<file path="src/rtl/mult_seq_ctrl_if.sv">
// Handshake bundle between a requester and the shift-and-add multiplier controller.
// The requester drives start/A/B; the controller returns ready/done/P.
interface mult_seq_ctrl_if #(
  parameter int WIDTH = 8
);
  logic               start;
  logic [WIDTH-1:0]   A;
  logic [WIDTH-1:0]   B;
  logic               ready;
  logic               done;
  logic [2*WIDTH-1:0] P;

  modport master (output start, A, B, input ready, done, P);
  modport slave  (input start, A, B, output ready, done, P);
endinterface

</file>
<file path="src/rtl/mult_seq_ctrl.sv">
// Sequential shift-and-add unsigned multiplier: one adder, two shifters, a bit counter.
// Optional MULT_EARLY_TERM_EN: leave CALC as soon as the remaining multiplier bits are all zero.
module mult_seq_ctrl #(
  parameter int WIDTH = 8
) (
  input  logic           clk,
  input  logic           rst_L,
  mult_seq_ctrl_if.slave bus
);
  localparam int PW = 2 * WIDTH;
  localparam int CW = (WIDTH > 2) ? $clog2(WIDTH) : 1;
  localparam logic [CW-1:0] LAST = CW'(WIDTH - 1);

  typedef enum logic [1:0] {IDLE, CALC, DONE} state_t;

  state_t           state, state_nxt;
  logic [PW-1:0]    mcand, mcand_nxt;
  logic [PW-1:0]    acc, acc_nxt;
  logic [PW-1:0]    p, p_nxt;
  logic [PW-1:0]    sum;
  logic [WIDTH-1:0] mplr, mplr_nxt;
  logic [CW-1:0]    count, count_nxt;
  logic             last;

  always_ff @(posedge clk or negedge rst_L) begin
    if (!rst_L) begin
      state <= IDLE;
      mcand <= '0;
      acc   <= '0;
      mplr  <= '0;
      count <= '0;
      p     <= '0;
    end else begin
      state <= state_nxt;
      mcand <= mcand_nxt;
      acc   <= acc_nxt;
      mplr  <= mplr_nxt;
      count <= count_nxt;
      p     <= p_nxt;
    end
  end

  always_comb begin
    sum       = mplr[0] ? (acc + mcand) : acc;
`ifdef MULT_EARLY_TERM_EN
    last      = (count == LAST) || ((mplr >> 1) == '0);
`else
    last      = (count == LAST);
`endif
    state_nxt = state;
    mcand_nxt = mcand;
    acc_nxt   = acc;
    mplr_nxt  = mplr;
    count_nxt = count;
    p_nxt     = p;
    case (state)
      IDLE, DONE: begin
        // DONE accepts a new request too, giving back-to-back issue
        if (bus.start) begin
          state_nxt = CALC;
          mcand_nxt = {{WIDTH{1'b0}}, bus.A};
          mplr_nxt  = bus.B;
          acc_nxt   = '0;
          count_nxt = '0;
        end else begin
          state_nxt = IDLE;
        end
      end
      CALC: begin
        acc_nxt   = sum;
        mcand_nxt = mcand << 1;
        mplr_nxt  = mplr >> 1;
        count_nxt = count + 1'b1;
        if (last) begin
          state_nxt = DONE;
          p_nxt     = sum;
        end
      end
      default: state_nxt = IDLE;
    endcase
  end

  assign bus.ready = (state != CALC);
  assign bus.done  = (state == DONE);
  assign bus.P     = p;
endmodule

</file>
<file path="src/flat_wrapper.sv">
// flat-port wrapper written by rule: the top's interface ports become plain ports
module mult_seq_ctrl_flat 
#(
  parameter int WIDTH = 8
)
  (clk, rst_L, bus_start, bus_A, bus_B, bus_ready, bus_done, bus_P);
  mult_seq_ctrl_if #(.WIDTH(WIDTH)) bus_i ();
  input  logic clk;
  input  logic rst_L;
  input wire logic [$bits(bus_i.start)-1:0] bus_start;
  input wire logic [$bits(bus_i.A)-1:0] bus_A;
  input wire logic [$bits(bus_i.B)-1:0] bus_B;
  output wire logic [$bits(bus_i.ready)-1:0] bus_ready;
  output wire logic [$bits(bus_i.done)-1:0] bus_done;
  output wire logic [$bits(bus_i.P)-1:0] bus_P;
  assign bus_i.start = bus_start;
  assign bus_i.A = bus_A;
  assign bus_i.B = bus_B;
  assign bus_ready = bus_i.ready;
  assign bus_done = bus_i.done;
  assign bus_P = bus_i.P;
  mult_seq_ctrl #(.WIDTH(WIDTH)) u_core (.clk(clk), .rst_L(rst_L), .bus(bus_i));
endmodule
</file>
<file path="config.mk">
export PLATFORM = asap7
export DESIGN_NAME = mult_seq_ctrl_flat
export DESIGN_NICKNAME = d
export VERILOG_FILES = /design/src/rtl/mult_seq_ctrl_if.sv /design/src/rtl/mult_seq_ctrl.sv /design/src/flat_wrapper.sv
export SDC_FILE = /design/constraint.sdc
export NUM_CORES = 1
export LEC_CHECK = 0
export BUFFER_PORTS_ARGS = -buffer_cell BUFx2_ASAP7_75t_R
export CORE_MARGIN = 1.2
export CORE_UTILIZATION = 30
export CORNER = WC
export DETAILED_ROUTE_END_ITERATION = 8
export GPL_TIMING_DRIVEN = 0
export HOLD_SLACK_MARGIN = 12.0
export PLACE_DENSITY = 0.59
export SLEW_MARGIN = 20
export SYNTH_ARGS = -nofsm -noshare
export SYNTH_HDL_FRONTEND = slang
export SYNTH_SLANG_ARGS = --single-unit
</file>
<file path="constraint.sdc">
# times in ps, capacitances in fF
create_clock -name clk -period 590 [get_ports clk]
set_clock_uncertainty 10 [all_clocks]
set_input_delay 0 -clock clk [delete_from_list [all_inputs] [get_ports clk]]
set_output_delay 0 -clock clk [all_outputs]
set_load 1 [all_outputs]
</file>
==> out/metrics.csv, run 1 <==
metric,value,unit
status,finished clean,
Worst path depth,8,
DR WL M3,742,µm
most common cell in the netlist,DFFASRHQNx1,
DR DRC count,0,
fraction of layout cells with a size suffix above 1,42.0,%
r2r worst-path depth,8,
Routed Antenna Nets,0,
register area share after synthesis,36.9,%
die height,16.9,µm
Vias,4978,
core area,202,µm²
post-DP HPWL,1070,µm
Static Leak,784,nW
Area growth syn-to-layout,24.5,%
Slew Limit Headroom,56.7,%
Synth warnings,1,
die width,16.9,µm
vias in the first global route,4615,
TritonCTS Buffers,9,
Non-Filler Instances,745,
Netlist cell types,40,
total gr overflow,0,
total power draw,731,µW
list of most frequent post-synthesis cells,"DFFASRHQNx1 (61), INVx1 (59), AO21x1 (58)",
Final period util,97.8,%
Hold Path Cell Cnt,6,
Synth area leaders,"DFFASRHQNx1 (37%), AO21x1 (8.1%), XNOR2x2 (4.9%), BUFx2 (4.3%), INVx1 (4.1%)",
Worst IR Drop VDD,2.09,mV
Port Buf Inserts,36,
Post-synth top flop,DFFASRHQNx1,
Inserted Diodes,0,
wire per inst,1.99,µm
register clock-pin slew on the reported worst setup and hold paths,34,ps
Fill cells,1028,
Crit path required time,669,ps
Critical Path Most Common Cell,AO21x1,
M2 wire length,589,µm
crit path kind,flop to flop,
min cycle time layout,577,ps
syn avg cell area,0.135,µm²
startpoint types,flop,
Clock Tree Buf Depth,2,
clock sinks,61,
Nets,656,
Max-cap violations,0,
Max Fclk,1.73,GHz
Hold Crit Class,input pin to flop,
gpl congestion,0.549,
Cells after Synth,466,
CP max FO,7,
FP Rows,52,
Initial Util,31.1,%
first-pass GRT wire length,2320,µm
total track usage,6.47,%
worst-skew pair later-pin latency,94,ps
crit path cell chain,"OA211x2, OR5x2, AO21x1, AO21x1, AO21x1, OR3x1, OA211x2, BUFx6f",
mapped cell area,62.7,µm²
Final Slew Violations,0,
CTS Root Cell,BUFx4,
"CP delay by family, top",compound AO/OA/AOI/OAI gates,
RSZ-0062 raised after global routing,false,
fin util,38.7,%
Power Dens Cells,9350,nW/µm²
DRT Pass-1 Iters,3,
Inst Count DP,668,
endpoints failing setup,0,
top-area cell type share of the netlist area,36.9,%
asr flop ratio synth,100,%
"slowest stage delay, CP",132,ps
WP data arrival,656,ps
slowest CP cell,DFFASRHQNx1,
largest net degree at the start of global routing,31,
max layer used,M5,
WL final,1480,µm
via/cell ratio,6.68,
total die area,284,µm²
Hold Fails Final Rpt,0,
DR iter-0 viols,113,
M4 WL,123,µm
Bufs and invs on worst path,1,
CTS tree,built,
H-tree Lvls,3,
I/O pin count,37,
Synth area leader,DFFASRHQNx1,
worst-margin pin slew,138,ps
Yosys reg bits,61,
endpoint type of the worst setup path,flop,
[sequential cells by signal, summed over array words and instances (netlist names)]
register and count:
u_core.state 2, u_core.mcand 16, u_core.mplr 8, u_core.bus.P 16, u_core.count 3, u_core.acc 16
[power by group]
group,internal (mW),switching [mW]
clock,0.0437,0.0383
sequential,0.150,0.0291
combinational,0.237,0.231
[cell families (layout without fill, tap and decap cells)]
family / after synthesis / in the layout / share of synthesized area (%)
xor gates and xnor gates: 32 / 32 / 8.18
other: 1 / 61 / 0.0697
and+or+nand+nor: 114 / 114 / 16.6
buffers and inverters: 104 / 219 / 9.76
DFF: 61 / 61 / 36.9
AOI/OAI and AO/OA: 145 / 145 / 26.6
adders and majority gates: 9 / 9 / 2.00
[routing by layer]
metal,vias up,global-route usage [%]
M7,-,0
M6,0,0
M5,0,1.15
M4,30,2.26
M3,248,13.1
M2,2820,14.9
M1,1880,-
[cell usage in the layout (no fill, tap or decap), types with 2 or more instances in the layout]
cell type	count
AO21x1	58
OA21x2	16
DFFASRHQNx1	61
AOI21x1	4
MAJx2	8
AO221x1	2
OA221x2	2
OA211x2	7
AND4x1	6
BUFx4	10
INVx1	57
INVx4	2
BUFx3	4
OR3x1	22
OAI21x1	10
AND3x1	21
BUFx8	2
NAND2x1	19
NAND3x1	2
AO31x2	3
BUFx16f	2
AO211x2	2
AOI211x1	3
NOR2x1	8
OR2x2	10
TIEHIx1	61
BUFx10	2
AOI22x1	3
AND2x2	21
XNOR2x2	19
OA22x2	3
BUFx4f	3
OAI22x1	7
INVx2	2
AO32x1	22
XOR2x2	13
BUFx2	133
OR4x1	2
[metrics by stage]
step	area, µm²	setup slack (ps)	TNS (ps)	hold slack [ps]
after floorplan	65.3	22.2	0	-38.2
after CTS	78.0	5.69	0	19.3
final	78.1	12.9	0	25.0
after detailed placement	71.7	-13.1	-13.1	-4.72
after global placement	71.0	-7.56	-7.56	50.2
after global routing	78.1	3.78	0	17.9
[what timing repair did]
action	CTS	global route
pin swaps	1	2
gates resized for setup	1	1
gates cloned	0	0
endpoints found under the setup margin	2	2
setup buffers	2	2
endpoints found under the hold margin	81	0
hold buffers	57	0
[final timing paths]
path                                  start          endpoint  slack, ps
hold reg to reg            u_core.bus.P[10]  u_core.bus.P[10]         72
setup reg to reg              u_core.acc[2]   u_core.bus.P[7]         13
min in group asynchronous             rst_L  u_core.bus.P[12]         47
hold / removal                     bus_A[2]   u_core.mcand[2]         25
max in group asynchronous             rst_L   u_core.bus.P[2]        482
setup / recovery              u_core.acc[2]   u_core.bus.P[7]         13
[worst register-to-register path: stages (launching register included)]
cell and delay [ps]:
DFFASRHQNx1 132, OA211x2 66, OR5x2 103, AO21x1 48, AO21x1 40, AO21x1 40
OR3x1 48, OA211x2 60, BUFx6f 27
[layout make-up]
cell class | count | area (µm²) | area share, %
sequential | 61 | 23.1 | 29.6
tap | 104 | 3.03 | 3.88
buffer | 45 | 3.54 | 4.54
tie | 61 | 2.67 | 3.42
clock buffer | 13 | 1.68 | 2.15
multi-input combinational | 300 | 33.4 | 42.8
clock inverter | 3 | 0.292 | 0.373
timing repair buffer | 99 | 7.74 | 9.91
inverter | 59 | 2.61 | 3.34
(Power assumes the default switching activity.)
==> run 2, diff against run 1 <==
- CORE_ASPECT_RATIO: not set -> 1.75
==> run 2 against run 1 <==
Effect of this change: clock-buffer cell count increased by 1; power increased by 0.12%; first-iteration DRC count decreased by 1.8%; maximum frequency increased by 0.23%; critical path depth unchanged; worst setup slack improved by 1.3 ps; highest routed layer unchanged; sequential share of layout area decreased by 0.47 points; utilization about the same; via count decreased by 3.3%; hold slack improved by 3.5 ps; combinational power increased by 1%.
==> out/metrics.csv, run 2 (synthesized netlist as in run 1, its figures left out) <==
metric,value,unit,change
status,finished clean,,
first-pass GRT wire length,2350,µm,+1.2%
M3 track demand over resource,16.4,%,+3.3 points
Vias,4816,,-3.3%
total gr overflow,0,,unchanged
Worst IR Drop VDD,1.96,mV,-6.1%
"commonest non-fill, non-tap cell in the layout",BUFx2,,
Final period util,97.6,%,-0.23 points
total track usage,6.50,%,+0.031 points
total power draw,731,µW,+0.12%
largest net degree at the start of global routing,30,,-3.2%
Crit path required time,666,ps,-3 ps
endpoint type of the worst setup path,flop,,
Initial Util,30.6,%,-0.53 points
Max Fclk,1.74,GHz,+0.23%
FF-to-FF Start,u_core.acc[2],,
Slew Limit Headroom,57.9,%,+1.1 points
WP data arrival,652,ps,-4 ps
crit path cell chain,"OA211x2, OR5x2, AO21x1, AO21x1, AO21x1, OR3x1, OA211x2, BUFx6f",,
worst-margin pin slew,135,ps,-3.56 ps
min cycle time layout,576,ps,-1.34 ps
DR DRC count,0,,unchanged
r2r worst-path depth,8,,unchanged
die height,21.5,µm,+28%
startpoint types,flop,,
CTS Root Cell,BUFx4,,
CTS tree,built,,
post-DP HPWL,1150,µm,+7.4%
core area,205,µm²,+1.7%
Critical Path Sink,u_core.bus.P[7],,
via/cell ratio,6.14,,-8.2%
"slowest stage delay, CP",125,ps,-7 ps
wire per inst,1.92,µm,-3.3%
crit path kind,flop to flop,,
register clock-pin slew on the reported worst setup and hold paths,33,ps,about the same
RR Endpoint,u_core.bus.P[7],,
Critical Path Most Common Cell,AO21x1,,
fin util,38.7,%,-0.044 points
most frequent cells in the layout,"BUFx2 (138), DFFASRHQNx1 (61), TIEHIx1 (61), AO21x1 (58), INVx1 (57)",,
total die area,287,µm²,+0.96%
DR iter-0 viols,111,,-1.8%
vias in the first global route,4680,,+1.4%
Port Buf Inserts,36,,unchanged
CP startpoint,u_core.acc[2],,
M4 Usage GRT,0.960,%,-1.3 points
Max-cap violations,0,,unchanged
clock sinks,61,,unchanged
worst-skew pair later-pin latency,91,ps,-3 ps
Final Slew Violations,0,,unchanged
CP max FO,6,,-1
Inserted Diodes,0,,unchanged
Area growth syn-to-layout,26.5,%,
Hold Crit Class,input pin to flop,,
Clock Tree Buf Depth,2,,unchanged
endpoints failing setup,0,,unchanged
WL final,1510,µm,+1.9%
fraction of layout cells with a size suffix above 1,42.3,%,+0.36 points
Nets,660,,+0.61%
r2r setup slk,14,ps,about the same
Hold Fails Final Rpt,0,,unchanged
GRT busiest layer,M3,,
H-tree Lvls,3,,unchanged
Power Dens Cells,9220,nW/µm²,-1.5%
GRT M2 Usage,11.5,%,-3.3 points
gpl congestion,0.582,,+6.0%
slowest CP cell,DFFASRHQNx1,,
TritonCTS Buffers,9,,unchanged
Routed Antenna Nets,0,,unchanged
FP Rows,70,,+35%
Post-Route Setup TNS,0,ps,unchanged
die width,13.3,µm,-21%
Static Leak,785,nW,+0.18%
DRT Pass-1 Iters,4,,+1
I/O pin count,37,,unchanged
[run 2: cell types whose count changed in the layout (fill, tap and decap cells not counted)]
| cell | delta |
|---|---|
| BUFx2 | +5 |
| BUFx10 | -1 |
| INVx3 | +1 |
| BUFx8 | +1 |
| INVx6 | -1 |
| INVx4 | -1 |
[run 2: how the worst min path moves through the flow]
stage | start | end | slack (ps) | depth (start not counted)
floorplan | rst_L | u_core.acc[0] | -38 | 0
global placement | bus_B[2] | u_core.mplr[2] | 50 | 3
detailed placement | rst_L | u_core.bus.P[11] | -4 | 1
CTS | rst_L | u_core.bus.P[1] | 15 | 6
global route | bus_A[2] | u_core.mcand[2] | 21 | 6
finish | bus_start | u_core.count[2] | 29 | 6
[run 2: cell type report]
class	instances	area [µm²]
fill	1052	126
multi-input combinational	300	33.4
sequential	61	23.1
timing repair buffer	103	8.03
tap	140	4.08
buffer	45	3.54
tie	61	2.67
inverter	59	2.61
clock buffer	14	1.72
clock inverter	2	0.160
[run 2: where the power goes]
part           total [mW]  switching, mW  leakage [nW]  internal [mW]
clock              0.0775         0.0347          32.4         0.0427
combinational       0.475          0.235           618          0.239
sequential          0.179         0.0285           135          0.151
total               0.731          0.298           785          0.433
[run 2: per-stage QoR]
| step | cell area, µm² | std cells | hold slack (ps) | setup WS, ps |
|---|---|---|---|---|
| floorplan | 65.3 | 526 | -38.2 | 22.2 |
| global placement | 72.1 | 702 | 50.1 | -5.39 |
| detailed placement | 72.7 | 704 | -4.04 | -17.5 |
| CTS | 78.9 | 779 | 14.5 | 6.70 |
| global route | 79.4 | 785 | 20.9 | -1.85 |
| finish | 79.4 | 785 | 28.5 | 14.3 |
[run 2: per-layer routing]
metal  vias to the layer above  routed length [µm]
M7                           -                   0
M6                           0                   0
M5                           0                  40
M4                          33                  54
M3                         163                 917
M2                        2732                 496
M1                        1888                   -
[run 2: what timing repair did]
| item | CTS | global route |
|---|---|---|
| setup buffers | 3 | 5 |
| hold endpoints to repair | 81 | 6 |
| resized for setup | 1 | 1 |
| pin swaps | 1 | 3 |
| endpoints found under the setup margin | 2 | 3 |
| hold buffers | 56 | 1 |
[run 2: critical path: cells and delay by family (launching register included)]
kind	cells	cell delay, ps
compound gates	5	252
simple gates	2	155
flops	1	125
buf+inv	1	27
==> run 3, diff against run 2 <==
- CORE_MARGIN: 1.2 -> 1
==> run 3 against run 2 <==
Effect of this change: flip-flop and latch count is the same; clock-buffer cell count shrank 1; hold slack lost 13 ps; non-clock buffer count shrank 4; first-iteration DRC count shrank 2.7%; final cell count shrank 0.76%; power shrank 1.5%; utilization shrank 0.28 points; highest routed layer unchanged.
==> out/metrics.csv, run 3 (synthesized netlist as in run 1, its figures left out) <==
metric,value,unit,change
status,finished clean,,
Inserted Diodes,0,,unchanged
Routed Antenna Nets,0,,unchanged
Clock Tree Buf Depth,2,,unchanged
CP max FO,3,,-3
Clock Power Share,9.6,%,-1.0 points
endpoint type of the worst setup path,flop,,
first-pass GRT wire length,2370,µm,+0.85%
Hold Fails Final Rpt,0,,unchanged
Fill cells,1045,,-0.67%
total track usage,7.00,%,+0.49 points
Nets,656,,-0.61%
Final period util,98.4,%,+0.84 points
Area growth syn-to-layout,25.6,%,
DR DRC count,0,,unchanged
I/O pin count,37,,unchanged
power share of the combinational group,65.4,%,+0.5 points
slowest CP cell,DFFASRHQNx1,,
Initial Util,30.6,%,unchanged
FF-to-FF Start,u_core.acc[1],,
"commonest non-fill, non-tap cell in the layout",BUFx2,,
DRT Pass-1 Iters,4,,unchanged
Final Slew Violations,0,,unchanged
clock sinks,61,,unchanged
TritonCTS Buffers,9,,unchanged
RSZ-0062 raised after global routing,true,,
min cycle time layout,581,ps,+4.93 ps
total die area,273,µm²,-4.8%
Port Buf Inserts,36,,unchanged
most frequent cells in the layout,"BUFx2 (134), DFFASRHQNx1 (61), TIEHIx1 (61), AO21x1 (58), INVx1 (57)",,
worst-skew pair later-pin latency,93,ps,about the same
fin util,38.4,%,-0.28 points
Inst Count DP,704,,unchanged
Bufs and invs on worst path,2,,+1
worst setup margin,9.32,ps,-4.93 ps
vias in the first global route,4639,,-0.88%
Power Dens Cells,9150,nW/µm²,-0.76%
Crit path required time,642,ps,-24 ps
Switch Pwr,295,µW,-1.2%
die width,12.9,µm,-3.0%
crit path cell chain,"INVx2, FAx1, MAJx2, OA221x2, OR4x1, AO21x1, NAND2x1, OA21x2, OA211x2, BUFx3",,
via/cell ratio,6.17,,+0.60%
worst-margin pin slew,131,ps,-4.23 ps
CTS Root Cell,BUFx4,,
"slowest stage delay, CP",108,ps,-17 ps
Non-Filler Instances,779,,-0.76%
dpl ws,-15.6,ps,+1.91 ps
DR iter-0 viols,108,,-2.7%
fraction of layout cells with a size suffix above 1,41.8,%,-0.54 points
core area,205,µm²,unchanged
post-DP HPWL,1150,µm,-0.32%
total gr overflow,0,,unchanged
endpoints failing setup,0,,unchanged
Flop pwr share,25.0,%,+0.5 points
Net Sw Frac,40.9,%,+0.13 points
largest net degree at the start of global routing,31,,+3.3%
Worst IR Drop VDD,3.22,mV,+65%
startpoint types,flop,,
die height,21.1,µm,-1.9%
gpl congestion,0.572,,-1.6%
WL final,1510,µm,+0.27%
Hold Crit Class,input pin to async pin,,
CTS tree,built,,
Pint,425,µW,-1.7%
register clock-pin slew on the reported worst setup and hold paths,32,ps,about the same
wire per inst,1.94,µm,+1.0%
H-tree Lvls,3,,unchanged
Post-Route Setup TNS,0,ps,unchanged
total power draw,721,µW,-1.5%
WP data arrival,633,ps,-19 ps
Vias,4808,,-0.17%
Static Leak,775,nW,-1.3%
Max Fclk,1.72,GHz,-0.85%
Slew Limit Headroom,59.2,%,+1.3 points
Max-cap violations,0,,unchanged
FP Rows,70,,unchanged
"CP delay by family, top",compound AO/OA/AOI/OAI gates,,
crit path kind,flop to flop,,
CP startpoint,u_core.acc[1],,
[run 3: timing repair]
| item | in CTS | in global routing |
|---|---|---|
| setup endpoints to repair | 2 | 2 |
| setup buffers | 3 | 2 |
| pin swaps | 1 | 2 |
| hold buffers | 56 | 0 |
| endpoints found under the hold margin | 81 | 0 |
| resized for setup | 1 | 1 |
[run 3: worst register-to-register path, delay by kind of cell (launching register included)]
kind | cells | stage delay, ps
AND/OR/NAND/NOR | 2 | 98
buffers and inverters | 2 | 54
flip-flops | 1 | 108
adder cells (fa/ha/maj) | 2 | 105
AO/OA/AOI/OAI | 4 | 175
[run 3: metrics by stage]
| step | area (µm²) | hold slack (ps) |
|---|---|---|
| after global routing | 78.8 | 13.7 |
| after floorplan | 65.3 | -38.2 |
| final | 78.8 | 15.0 |
| after CTS | 78.6 | 12.4 |
| after detailed placement | 72.7 | -5.94 |
| after global placement | 72.1 | 50.1 |
[run 3: path summary, 6_finish.rpt]
kind / to / slack (ps) / cells after the start
worst min-delay path: u_core.bus.P[11] / 15 / 6
worst max-delay path: u_core.bus.P[12] / 9 / 10
worst max register to register: u_core.bus.P[12] / 9 / 10
min in group clk: u_core.count[2] / 27 / 6
worst min register to register: u_core.bus.P[10] / 73 / 1
max in group asynchronous: u_core.bus.P[4] / 472 / 7
[run 3: per-layer routing]
metal  routed length [µm]  part of all wire (%)  track usage (%)  vias to the layer above
M4                     71                   4.7             1.49                       38
M6                      0                     0                0                        0
M7                      0                     0                0                        -
M3                    914                    60             17.2                      190
M5                     45                   3.0             2.35                        0
M1                      -                     -                -                     1878
M2                    481                    32             12.3                     2702
[run 3: area by class of cell]
type / count / area [µm²] / area share (%)
sequential: 61 / 23.1 / 29.3
tap: 140 / 4.08 / 5.18
buffer: 45 / 3.54 / 4.50
multi-input combinational: 300 / 33.4 / 42.4
clock inverter: 1 / 0.0729 / 0.0925
timing repair buffer: 99 / 7.74 / 9.83
tie: 61 / 2.67 / 3.39
clock buffer: 13 / 1.52 / 1.92
inverter: 59 / 2.61 / 3.31
[run 3: power groups by stage]
stage               logic, mW  clock network (mW)  registers [mW]
global placement        0.445                   0           0.182
detailed placement      0.451                   0           0.183
floorplan               0.383                   0           0.178
CTS                     0.469              0.0707           0.180
finish                  0.471              0.0694           0.180
global route            0.494              0.0746           0.183
